===== src/rtl/id_ex_skid_reg_pkg.sv =====
// Shared definitions for the decode-to-execute skid buffer feeding Mux_E.
// State encoding is {skid_valid, main_valid}; payload bundle is {S_E, E1, E0}.
package id_ex_skid_reg_pkg;

  localparam int WIDTH_DEF = 32;
  localparam int CNT_W_DEF = 8;

  localparam logic [1:0] ST_EMPTY = 2'b00;
  localparam logic [1:0] ST_ONE   = 2'b01;
  localparam logic [1:0] ST_FULL  = 2'b11;

  localparam int PAYLOAD_W = 2 * WIDTH_DEF + 1;

  function automatic int payload_w(input int w);
    return 2 * w + 1;
  endfunction

endpackage


===== src/rtl/id_ex_skid_reg_pipe_payload_reg.sv =====
// Load-enabled payload register with asynchronous active-high clear.
module pipe_payload_reg #(
  parameter int W = 65
) (
  input  logic         clk,
  input  logic         rst,
  input  logic         ld,
  input  logic [W-1:0] d,
  output logic [W-1:0] q
);

  always_ff @(posedge clk or posedge rst) begin
    if (rst) begin
      q <= '0;
    end else if (ld) begin
      q <= d;
    end
  end

endmodule


===== src/rtl/id_ex_skid_reg.sv =====
// Two-entry valid/ready skid buffer between decode and the execute operand mux,
// with a saturating counter of execute back-pressure cycles.
module id_ex_skid_reg
  import id_ex_skid_reg_pkg::*;
#(
  parameter int WIDTH = WIDTH_DEF,
  parameter int CNT_W = CNT_W_DEF
) (
  input  logic             Clk,
  input  logic             Reset,
  input  logic             In_Valid,
  output logic             In_Ready,
  input  logic [WIDTH-1:0] In_E0,
  input  logic [WIDTH-1:0] In_E1,
  input  logic             In_S_E,
  input  logic             Flush,
  output logic             Out_Valid,
  input  logic             Out_Ready,
  output logic [WIDTH-1:0] Out_E0,
  output logic [WIDTH-1:0] Out_E1,
  output logic             Out_S_E,
  output logic [CNT_W-1:0] Stall_Cnt
);

  localparam int PW = payload_w(WIDTH);

  logic [1:0]       state_p1;
  logic [1:0]       state_nxt;
  logic             in_ready_p1;
  logic [CNT_W-1:0] stall_cnt_p1;
  logic [PW-1:0]    in_pay_p0;
  logic [PW-1:0]    main_d;
  logic [PW-1:0]    main_pay_p1;
  logic [PW-1:0]    skid_pay_p1;
  logic             accept;
  logic             consume;
  logic             main_ld;
  logic             skid_ld;

  function automatic logic [CNT_W-1:0] sat_inc(input logic [CNT_W-1:0] v);
    return (&v) ? v : v + {{(CNT_W-1){1'b0}}, 1'b1};
  endfunction

  assign in_pay_p0 = {In_S_E, In_E1, In_E0};

  // p0 -> p1: next-state and capture selection
  always_comb begin
    accept    = In_Valid & in_ready_p1;
    consume   = state_p1[0] & Out_Ready;
    state_nxt = state_p1;
    main_ld   = 1'b0;
    skid_ld   = 1'b0;
    main_d    = in_pay_p0;
    if (Flush) begin
      state_nxt = ST_EMPTY;
    end else begin
      case (state_p1)
        ST_EMPTY: begin
          if (accept) begin
            main_ld   = 1'b1;
            state_nxt = ST_ONE;
          end
        end
        ST_ONE: begin
          if (accept && consume) begin
            main_ld = 1'b1;
          end else if (consume) begin
            state_nxt = ST_EMPTY;
          end else if (accept) begin
            skid_ld   = 1'b1;
            state_nxt = ST_FULL;
          end
        end
        ST_FULL: begin
          if (consume) begin
            main_ld   = 1'b1;
            main_d    = skid_pay_p1;
            state_nxt = ST_ONE;
          end
        end
        default: state_nxt = ST_EMPTY;
      endcase
    end
  end

  // In_Ready is registered from the next skid state so Out_Ready never reaches it combinationally
  always_ff @(posedge Clk or posedge Reset) begin
    if (Reset) begin
      state_p1     <= ST_EMPTY;
      in_ready_p1  <= 1'b1;
      stall_cnt_p1 <= '0;
    end else begin
      state_p1    <= state_nxt;
      in_ready_p1 <= ~state_nxt[1];
      if (state_p1[0] && !Out_Ready) begin
        stall_cnt_p1 <= sat_inc(stall_cnt_p1);
      end
    end
  end

  pipe_payload_reg #(.W(PW)) u_main (
    .clk (Clk),
    .rst (Reset),
    .ld  (main_ld),
    .d   (main_d),
    .q   (main_pay_p1)
  );

  pipe_payload_reg #(.W(PW)) u_skid (
    .clk (Clk),
    .rst (Reset),
    .ld  (skid_ld),
    .d   (in_pay_p0),
    .q   (skid_pay_p1)
  );

  assign In_Ready                  = in_ready_p1;
  assign Out_Valid                 = state_p1[0];
  assign {Out_S_E, Out_E1, Out_E0} = main_pay_p1;
  assign Stall_Cnt                 = stall_cnt_p1;

endmodule


===== config.mk =====
export PLATFORM = ihp-sg13g2
export DESIGN_NAME = id_ex_skid_reg
export DESIGN_NICKNAME = d
export VERILOG_FILES = /design/src/rtl/id_ex_skid_reg_pkg.sv /design/src/rtl/id_ex_skid_reg_pipe_payload_reg.sv /design/src/rtl/id_ex_skid_reg.sv
export SDC_FILE = /design/constraint.sdc
export NUM_CORES = 1
export LEC_CHECK = 0
export BUFFER_PORTS_ARGS = -buffer_cell sg13g2_buf_2
export CORE_AREA = 30 30 211 214
export DETAILED_ROUTE_END_ITERATION = 12
export DIE_AREA = 0 0 241 244
export SYNTH_ARGS = -nofsm -noshare
export SYNTH_HDL_FRONTEND = slang
export SYNTH_HIERARCHICAL = 1
export SYNTH_SLANG_ARGS = --single-unit

===== constraint.sdc =====
create_clock -name Clk -period 1.8 [get_ports Clk]
set_input_delay 0.36 -clock Clk [delete_from_list [all_inputs] [get_ports Clk]]
set_output_delay 0.36 -clock Clk [all_outputs]
set_load 0.02 [all_outputs]

Word level (Yosys, flattened, before mapping) --
Index checks and enable logic that the tools add are counted.
Storage, ports and cells: flip-flop bits (word level) 141, bits of input ports 70, output and inout bits 75, logic and storage cells 43
Operators by class: $add $sub $neg 1, equal/unequal tests 6, multiplexer cells 19, bitwise logic cells 4, reductions and logical operators 7
Operators with widths (number):
- two-way mux 65 bit | 3
- two-way mux 2 bit | 6
- != test 3 bit, second input constant | 3
- adder 8 x 1 -> 8 bit, second input constant | 1
- two-way mux 1 bit | 8
- AND reduction 8 bit | 1
- one-hot mux 2 bit (3 select lines) | 1
- != test 4 bit, second input constant | 1
- AND reduction 4 bit | 1
- one-hot mux 1 bit (3 select lines) | 1
- bitwise AND 1 bit | 2
- equality test 2 x 1 -> 1 bit, second input constant | 1
- equality test 2 bit, second input constant | 1
- logical AND 1 bit | 2
- zero test 2 bit | 1
- NOT 1 bit | 2
- AND reduction 2 bit | 1
- zero test 1 bit | 1

Logic depth before layout (Yosys ltp) --
Gate-level depths: netlist of run 1.
depth in word-level cells 7, mapped depth 6, mapped depth without buffers 4

Cells and area by module --
Netlist of run 1, hierarchy kept.
By module, submodules not included:
- pipe_payload_reg | instances 2, cells an instance 138, area each 4673.9 sq um, sequential area each 3184.3 sq um
- id_ex_skid_reg | instances 1, cells an instance 129, area each 2253.5 sq um, sequential area each 538.9 sq um

Worst setup path after synthesis of run 1 --
Ideal clock, no wire load.
path kind input -> register, start input port In_Valid, end register u_main.q[0], library setup time 0.122 ns, arrival time 1.340 ns, data required time 1.678 ns, slack 0.338 ns, stages 6, path buffers 2, cells stage by stage nor2b_1 > nor2_1 > nor4_1 > buf_16 > buf_16 > mux2_1
Between the ends: word-level cells in the longest chain between the ends 5, elaborated cells on any way between the ends 6, classes of those cells mux: 4; bitwise: 1; reduce/logical: 1
Ends and longest elaborated chain:
- start: declaration | line id_ex_skid_reg.sv:11 | input logic In_Valid,
- bitwise AND 1 bit (*) | line id_ex_skid_reg.sv:48 | accept = In_Valid & in_ready_p1;
- logical AND 1 bit | line id_ex_skid_reg.sv:65 | if (accept && consume) begin
- two-way mux 1 bit | line id_ex_skid_reg.sv:65
- one-hot mux 1 bit (3 select lines) (*) | line id_ex_skid_reg.sv:57 | case (state_p1)
- two-way mux 1 bit (*) | line id_ex_skid_reg.sv:54 | if (Flush) begin
- via main_ld | line id_ex_skid_reg.sv:37 | logic main_ld;
- end signal: assignment | line id_ex_skid_reg_pipe_payload_reg.sv:14 | q <= '0;
- end signal: assignment | line id_ex_skid_reg_pipe_payload_reg.sv:16 | q <= d;
- end: declaration | line id_ex_skid_reg_pipe_payload_reg.sv:9 | output logic [W-1:0] q
The timed path passes the listed nets; every way through them passes the cells marked *. A chain may end at the register's enable or synchronous reset.

Final worst setup path of run 1 --
start register in_ready_p1 (netlist: In_Ready), end register u_skid.q[16]
Between the ends: word-level cells in the longest chain between the ends 6, elaborated cells on any way between the ends 7, classes of those cells mux: 5; bitwise: 1; reduce/logical: 1
Ends and longest elaborated chain:
- start: declaration | line id_ex_skid_reg.sv:29 | logic in_ready_p1;
- start signal: assignment | line id_ex_skid_reg.sv:94 | in_ready_p1 <= ~state_nxt[1];
- bitwise AND 1 bit (*) | line id_ex_skid_reg.sv:48
- two-way mux 1 bit | line id_ex_skid_reg.sv:69 | end else if (accept) begin
- two-way mux 1 bit | line id_ex_skid_reg.sv:67 | end else if (consume) begin
- two-way mux 1 bit (*) | line id_ex_skid_reg.sv:65
- two-way mux 1 bit (*) | line id_ex_skid_reg.sv:57
- two-way mux 1 bit (*) | line id_ex_skid_reg.sv:54
- via skid_ld | line id_ex_skid_reg.sv:38 | logic skid_ld;
- end signal: assignment | line id_ex_skid_reg_pipe_payload_reg.sv:14
- end signal: assignment | line id_ex_skid_reg_pipe_payload_reg.sv:16
- end: declaration | line id_ex_skid_reg_pipe_payload_reg.sv:9
Marks and branches as above.

==> results_dict.tcl, run 1 <==
set metrics [dict create \
    grt_pass1_vias 4609 \
    dieArea_mm2 0.0588 \
    peakVddDrop_mv 7.57 \
    start_kind "flop" \
    highest_layer "Metal5" \
    timing_hold_violations_final 0 \
    drt-metal2-wl_um 12100 \
    wl_per_cell_um 35.9 \
    placementRows 48 \
    detail-route-antenna-nets 0 \
    clock-sinks 141 \
    nNetsFinal 714 \
    post-place-cells 593 \
    cts_setup_buffers 0 \
    synth_area_leaders "dfrbpq_1 60%, mux2_1 29%, buf_16 4.7%" \
    antenna_cells 0 \
    synth_cells 405 \
    pin_count 145 \
    cts_tree "built" \
    drcViolationCount 0 \
    layout-drive-gt1-share 0.337 \
    power_mw 10.4 \
    htree_levels 5 \
    hold_class "primary input to flop" \
    skew_ns 0.0152 \
    powerDensity_mw_per_mm2 725 \
    drv_cap 0 \
    cts_buffers 49 \
    routed_wl_um 23500 \
    drt_pre_antenna_iters 4 \
    rsz0062_at_grt "no" \
    leakage_nw 1260 \
    synth_warnings 5 \
    worst_pin_slew_ns 0.246 \
    clkLatencyLatePin_ns 0.37 \
    crit_required_ns 2.04 \
    initial_core_util 0.354 \
    failed_checks "fanout limit" \
    coreArea_mm2 0.0327 \
    cts_hold_buf 0 \
    routed-wl-metal4_um 110 \
    fin_setup_tns_ns 0 \
    portBuffers 144 \
    synth_top_area_share 0.595 \
    fin_crit_ns 1.33 \
    vias 3931 \
    area_growth_pct 23.9 \
    instances_no_fill 655 \
    antenna_found_initial 0 \
    num_tap_cells 0 \
    grt_pass1_wl_um 34700 \
    finalSetupViolCount 0 \
    drt_iter0_markers 166 \
    clk_pin_slew_worst_paths_ns 0.03 \
    clockBufferDepth 3 \
    synth_cell_types 24 \
    die_w_um 241 \
    status "complete, but fails checks" \
    synth_ff_type "dfrbpq_1" \
    dp_hpwl_um 18500 \
    synth_top_area_cell "dfrbpq_1" \
    fmaxAchievable_mhz 751 \
    syn-num-nets 475 \
    crit_type "flop to flop" \
    die_h_um 244 \
    via_per_inst 6.00 \
    synth_common_cells "188 x mux2_1, 141 x dfrbpq_1, 12 x buf_16" \
    crit_fanout 8 \
    syn_area_per_cell_um2 28.6 \
    gp_congestion 0.553 \
    metal3_length_um 11300 \
    cts-root-buf "buf_8" \
    synth_seq_cells 141 \
    ctsResizeCount 0 \
    overflow 0 \
    gr-usage-all-layers 0.0539 \
    drv_slew 0 \
    syn_area_mm2 0.0116 \
    yosysSeqAreaShare 0.595 \
    drv_fanout 1 \
    finalCritPeriodShare 0.740 \
    synth.most_common_cell "mux2_1" \
    slew_headroom 0.902 \
    cp-end-kind "flop" \
    critical_path_arrival_ns 1.57 \
    grt_max_degree 17 \
]
-- routing by layer --
metal / vias up / track usage
Metal5: - / 0
Metal4: 2 / 0.000225
Metal3: 36 / 0.0936
Metal2: 1828 / 0.125
Metal1: 2065 / -
-- layout by cell type (no fill, tap or decap) --
master	n
nand3_1	2
buf_16	16
nor4_1	2
o21ai_1	2
nand2_1	4
and3_1	2
buf_2	154
nor3_1	4
a21o_1	1
mux2_1	188
mux2_2	10
buf_4	5
a21oi_1	6
and4_1	1
dfrbpq_1	141
inv_1	20
xnor2_1	1
nor2_1	2
nor2b_1	3
and2_1	1
buf_8	36
nand4_1	3
nand2b_1	4
buf_1	47
-- state kept, by name (all words and copies together), names as in the netlist --
register,count
In_Ready,1
state_p1,2
u_skid/q,65
Stall_Cnt,8
u_main/q,65
-- per-stage QoR --
step / util / area, um2 / setup slack (ns) / hold slack, ns
finish: 0.439 / 14400 / 0.469 / 0.164
floorplan: - / 11600 / 0.0945 / 0.299
detailed placement: 0.391 / 12800 / 0.195 / 0.303
global placement: 0.391 / 12800 / 0.222 / 0.301
CTS: 0.439 / 14400 / 0.458 / 0.134
global route: 0.439 / 14400 / 0.377 / 0.105
-- path summary, 6_finish.rpt --
| path | slack [ns] | startpoint | end | depth (start not counted) |
|---|---|---|---|---|
| worst max-delay path | 0.47 | In_Ready | u_skid/q[16] | 7 |
| worst min-delay path | 0.16 | Flush | state_p1[0] | 2 |
| worst max register to register | 0.47 | In_Ready | u_skid/q[16] | 7 |
| worst min register to register | 0.31 | u_main/q[7] | u_main/q[7] | 1 |
| max in group asynchronous | 1.00 | Reset | u_main/q[38] | 4 |
| min in group asynchronous | 0.29 | Reset | In_Ready | 2 |
-- logic make-up (layout without fill, tap and decap cells) --
logic type,count (synthesis),after routing,share of synthesized area
AND/OR/NAND/NOR,28,28,0.0228
flip-flops,141,141,0.595
multiplexers,198,198,0.311
XOR/XNOR,1,1,0.00125
AO/OA/AOI/OAI,9,9,0.00735
buffers and inverters,28,278,0.0619
-- final cells by class --
cell class | instances | area (um2)
clock buffer | 49 | 1500
sequential | 141 | 6910
multi-input combinational | 236 | 3980
inverter | 7 | 38.1
clock inverter | 13 | 70.8
fill | 1887 | 18400
timing repair buffer | 209 | 1880
-- power breakdown --
part,internal [mW],switching (mW)
registers,5.16,0.284
logic,0.642,0.556
clock network,2.65,1.13
total,8.45,1.97
-- worst max-delay path, cell delays in order (launching register included) --
cell and delay, ns:
dfrbpq_1 0.17, nor2b_1 0.10, nand2b_1 0.10, nor3_1 0.15, buf_8 0.14, buf_2 0.11
buf_1 0.22, mux2_1 0.21
(Power assumes the default switching activity.)
==> inputs of run 2 (changes only) <==
ABC_AREA = 1   (was unset)
CORE_AREA = 30 30 220 223   (was 30 30 211 214)
DIE_AREA = 0 0 250 253   (was 0 0 241 244)
clock period = 1.2 ns   (was 1.8 ns; I/O delays follow)
==> results_dict.tcl, run 2 <==
set metrics [dict create \
    status "complete, but fails checks" \
    failed_checks "fanout limit" \
    p_clk_frac 0.320 \
    die_h_um 253 \
    vias 5042 \
    nNetsFinal 1028 \
    grt_pass1_wl_um 39900 \
    powerDensity_mw_per_mm2 1110 \
    clkLatencyLatePin_ns 0.37 \
    grt_pass1_vias 5674 \
    synth_cells 692 \
    wl_per_cell_um 27.2 \
    timing_hold_violations_final 0 \
    dp_hpwl_um 20400 \
    overflow 0 \
    hold_class "primary input to flop" \
    critical_path_arrival_ns 1.37 \
    antenna_cells 0 \
    clockBufferDepth 3 \
    start_kind "flop" \
    initial_core_util 0.356 \
    hold_path_startpoint "In_E1[13]" \
    finalSetupViolCount 0 \
    final_common_cell "nand2_1" \
    syn-num-nets 762 \
    routed-wl-metal4_um 253 \
    internal-power_mw 13.9 \
    cpPeakStageDelay_ns 0.20 \
    r2r_end "u_main/q[27]" \
    drcViolationCount 0 \
    hold_path_depth 3 \
    coreArea_mm2 0.0358 \
    crit_required_ns 1.45 \
    placementRows 50 \
    synth_cell_types 24 \
    via_per_inst 5.20 \
    seqPwrFrac 0.521 \
    ff2ff_setup_slack_ns 0.08 \
    postLayoutCoreUtil 0.451 \
    routed_wl_um 26300 \
    yosysSeqAreaShare 0.541 \
    skew_ns 0.00467 \
    cts_buffers 49 \
    finalCritPeriodShare 0.933 \
    peakVddDrop_mv 37.5 \
    drt_iter0_markers 199 \
    critical_path.startpoint "state_p1[0]" \
    portBuffers 144 \
    syn_area_per_cell_um2 18.5 \
    fmaxAchievable_mhz 893 \
    antenna_found_initial 0 \
    grt_max_degree 17 \
    comb_power_share 0.160 \
    layout_common_cells "298 x nand2_1, 165 x buf_2, 139 x dfrbpq_1" \
    synth.most_common_cell "nand2_1" \
    reg2reg_depth 10 \
    dieArea_mm2 0.0633 \
    cp_slowest_cell "dfrbpq_2" \
    gr-usage-all-layers 0.0560 \
    crit_type "flop to flop" \
    synth_common_cells "302 x nand2_1, 141 x dfrbpq_1, 104 x nand2_2" \
    area_growth_pct 26.4 \
    layout-drive-gt1-share 0.388 \
    gp_congestion 0.507 \
    drv_slew 0 \
    drt_pre_antenna_iters 4 \
    pin_count 145 \
    synth_seq_cells 141 \
    leakage_nw 1360 \
    die_w_um 250 \
    drt-metal2-wl_um 14600 \
    synth_top_area_share 0.541 \
    path_cells "buf_8 -> nand2_2 -> nor2_2 -> nand2_2 -> buf_8 -> buf_16 -> buf_8 -> mux2_1 -> nand2_2 -> nand2_1" \
    fin_crit_ns 1.12 \
    cp-end-kind "flop" \
    clock-sinks 141 \
    synth_warnings 5 \
    synth_top_area_cell "dfrbpq_1" \
    holdPathEnd "u_skid/q[45]" \
    clk_pin_slew_worst_paths_ns 0.03 \
    drv_fanout 1 \
    p_sw_mw 3.94 \
    detail-route-antenna-nets 0 \
    cts_tree "built" \
    fin_setup_tns_ns 0 \
    num_tap_cells 0 \
    crit_fanout 8 \
    metal3_length_um 11400 \
    worst_pin_slew_ns 0.247 \
    slew_headroom 0.902 \
    cts-root-buf "buf_8" \
    htree_levels 5 \
    reg2reg_from "state_p1[0]" \
    synth_area_leaders "dfrbpq_1 54%, nand2_1 17%, mux2_1 9.2%" \
    syn_area_mm2 0.0128 \
    drv_cap 0 \
    p_sw_frac 0.220 \
    synth_ff_type "dfrbpq_1" \
]
run 2: how the worst max path moves through the flow:
stage | depth (start not counted) | end | slack (ns)
global route | 10 | u_skid/q[4] | -0.01
CTS | 10 | u_skid/q[43] | 0.02
floorplan | 10 | u_skid/q[0] | 0.05
detailed placement | 8 | u_main/q[47] | -0.04
global placement | 10 | u_main/q[9] | -0.01
finish | 10 | u_main/q[27] | 0.08
run 2: cells by family after synthesis:
kind of cell | Yosys count | synth area share
compound gates | 6 | 0.00426
buf+inv | 49 | 0.0820
simple gates | 427 | 0.276
mux | 65 | 0.0923
xor+xnor | 4 | 0.00455
flops | 141 | 0.541
run 2: cell type report:
cell class,instances,area (um2)
fillers,2123,19700
clock buffers,49,1500
multi-input cells,502,4840
flip-flops and latches,141,6910
inverters,14,90.7
clock inverters,13,70.8
repair buffers,250,2730
run 2: per-stage QoR:
stage	instance area (um2)	std cells	hold slack, ns	worst slack (ns)	total power [mW]
global placement	14500	905	0.274	-0.0114	12.2
detailed placement	14500	905	0.277	-0.0418	12.2
floorplan	12800	692	0.265	0.0482	11.1
finish	16100	969	0.0472	0.0804	17.9
CTS	16100	967	0.0129	0.0219	18.0
global route	16100	969	0.00796	-0.0121	18.7
run 2: routing by layer:
layer,vias to the layer above,GRT usage,share of wire
Metal3,16,0.0895,0.44
Metal2,2209,0.137,0.56
Metal1,2817,-,-
Metal4,0,0.00195,0.0096
Metal5,-,0,0
run 2: critical path: cells and delay by family, from the launching register on:
family | cells | cell delay [ns]
flip-flops | 1 | 0.20
buffers and inverters | 4 | 0.33
multiplexers | 1 | 0.15
AND/OR/NAND/NOR | 5 | 0.30
run 2: repair_timing:
action                                  in CTS  in global routing
hold buffers                                 0                  0
resized for setup                            4                 19
setup buffers                                0                  2
endpoints found under the hold margin        0                  0
endpoints found under the setup margin      13                115
pin swaps                                    0                  2
run 2: power by group through the flow:
| stage | Clock [mW] | Combinational (mW) | Sequential, mW |
|---|---|---|---|
| final | 5.71 | 2.85 | 9.30 |
| after floorplan | 0 | 1.38 | 9.67 |
| after global routing | 6.05 | 3.20 | 9.43 |
| after detailed placement | 0 | 2.89 | 9.35 |
| after global placement | 0 | 2.85 | 9.31 |
| after CTS | 5.81 | 2.91 | 9.31 |
==> inputs of run 3 (changes only) <==
SETUP_SLACK_MARGIN = 0.2   (was unset)
==> results_dict.tcl, run 3 (synthesis gave the netlist of run 2 again) <==
set metrics [dict create \
    peakVddDrop_mv 19.0 \
    grt_pass1_wl_um 41100 \
    critPathTopFamily "buffers and inverters" \
    antenna_found_initial 0 \
    p_sw_mw 4.12 \
    postLayoutCoreUtil 0.489 \
    path_cells "inv_2 -> nand3_1 -> buf_1 -> buf_2 -> nor2_2 -> buf_8 -> inv_8 -> buf_16 -> buf_16 -> nand2_2 -> nand2_2" \
    critPathBufInv 7 \
    metal3_length_um 11700 \
    reg2reg_from "In_Ready" \
    fmaxAchievable_mhz 879 \
    detail-route-antenna-nets 0 \
    crit_fanout 8 \
    initial_core_util 0.356 \
    cts-root-buf "buf_8" \
    crit_type "flop to flop" \
    internal-power_mw 14.2 \
    cpPeakStageDelay_ns 0.18 \
    ff2ff_setup_slack_ns 0.06 \
    drv_cap 0 \
    nFillCells 2013 \
    multi_input_area_mm2 0.00518 \
    holdPathEnd "u_skid/q[33]" \
    powerDensity_mw_per_mm2 1050 \
    clkLatencyLatePin_ns 0.37 \
    grt_pass1_vias 5734 \
    layout_common_cells "212 x nand2_1, 194 x nand2_2, 163 x buf_2" \
    hold_path_depth 3 \
    fin_setup_tns_ns 0 \
    p_sw_frac 0.225 \
    finalCritPeriodShare 0.948 \
    skew_ns 0.00673 \
    comb_power_share 0.180 \
    gp_congestion 0.507 \
    hold_slack_ns 0.0466 \
    grt_max_degree 17 \
    dp_hpwl_um 20600 \
    htree_levels 5 \
    drv_fanout 1 \
    via_per_inst 5.37 \
    regArea_mm2 0.00692 \
    area_growth_pct 37.1 \
    cts_buffers 49 \
    pin_count 145 \
    portBuffers 144 \
    final_common_cell "nand2_1" \
    drcViolationCount 0 \
    worst_pin_slew_ns 0.227 \
    timing_hold_violations_final 0 \
    vias 5295 \
    drt-metal2-wl_um 15700 \
    cts_tree "built" \
    routed_wl_um 27700 \
    dieArea_mm2 0.0633 \
    clock-sinks 141 \
    setup_slack_ns 0.0623 \
    wl_per_cell_um 28.1 \
    r2r_end "u_skid/q[45]" \
    nNetsFinal 1045 \
    power_mw 18.3 \
    die_w_um 250 \
    slew_headroom 0.909 \
    leakage_nw 1310 \
    die_h_um 253 \
    cts_hold_buf 0 \
    placementRows 50 \
    pre_cts_slack_ns -0.0408 \
    routed-wl-metal4_um 338 \
    antenna_cells 0 \
    layout-drive-gt1-share 0.505 \
    cp_slowest_cell "dfrbpq_1" \
    status "complete, but fails checks" \
    hold_path_startpoint "In_E1[1]" \
    hold_class "primary input to flop" \
    cp-end-kind "flop" \
    gr-usage-all-layers 0.0574 \
    critical_path_arrival_ns 1.39 \
    drt_iter0_markers 215 \
    overflow 0 \
    drt_pre_antenna_iters 4 \
    num_tap_cells 0 \
    coreArea_mm2 0.0358 \
    fin_crit_ns 1.14 \
    rsz0062_at_grt "yes" \
    seqPwrFrac 0.509 \
    crit_required_ns 1.45 \
    clk_pin_slew_worst_paths_ns 0.03 \
    failed_checks "fanout limit" \
    drv_slew 0 \
    finalSetupViolCount 0 \
    start_kind "flop" \
    reg2reg_depth 11 \
    clockBufferDepth 3 \
    p_clk_frac 0.311 \
]
-- run 3: cell types whose count changed in the layout (fill, tap and decap cells not counted), moves of 4 or more --
cell      change
dfrbpq_1      -5
nand2_2      +86
buf_16       +18
nand2_1      -86
buf_4         -9
buf_1         -5
buf_8        +15
inv_1         -4
dfrbpq_2      +5
-- run 3: power by group through the flow --
stage	clock (mW)	sequential, mW	combinational [mW]
CTS	5.78	9.33	3.16
floorplan	0	9.67	1.39
detailed placement	0	9.34	2.91
global route	6.01	9.47	3.64
global placement	0	9.32	2.85
finish	5.70	9.34	3.31
-- run 3: per-layer routing --
layer	vias up	part of all wire	global-route usage
Metal1	2863	-	-
Metal2	2380	0.56	0.145
Metal3	50	0.42	0.0894
Metal4	2	0.012	0
Metal5	-	0.00022	0
-- run 3: worst max path at each step --
stage / from / to / slack (ns) / cells past startpoint
after detailed placement: Out_Ready / u_main/q[26] / -0.04 / 9
after global placement: Out_Ready / u_main/q[54] / 0.009 / 9
after floorplan: state_p1[0] / u_skid/q[0] / 0.14 / 10
after global routing: In_Ready / u_main/q[28] / -0.03 / 10
after CTS: state_p1[0] / u_main/q[17] / 0.13 / 8
final: In_Ready / u_skid/q[45] / 0.06 / 11
-- run 3: area by class of cell --
| type | count | share of cell area |
|---|---|---|
| sequential | 141 | 0.395 |
| multi-input combinational | 502 | 0.296 |
| timing repair buffer | 267 | 0.212 |
| clock buffer | 49 | 0.0859 |
| inverter | 14 | 0.00643 |
| clock inverter | 13 | 0.00404 |
-- run 3: timing repair --
item / CTS / global route
setup endpoints to repair: 130 / 144
setup buffers: 27 / 12
gates resized for setup: 116 / 75
endpoints found under the hold margin: 0 / 0
pin swaps: 29 / 14
-- run 3: metrics by stage --
| step | area (um2) | std cells |
|---|---|---|
| 2_1_floorplan | 12800 | 692 |
| 3_3_place_gp | 14300 | 885 |
| 3_5_place_dp | 14300 | 885 |
| 4_1_cts | 17000 | 974 |
| 5_1_grt | 17500 | 986 |
| 6_report | 17500 | 986 |
-- run 3: tightest hold or removal path: stages --
cell and delay (ns):
buf_2 0.06, nand2_1 0.04, nand2_1 0.04
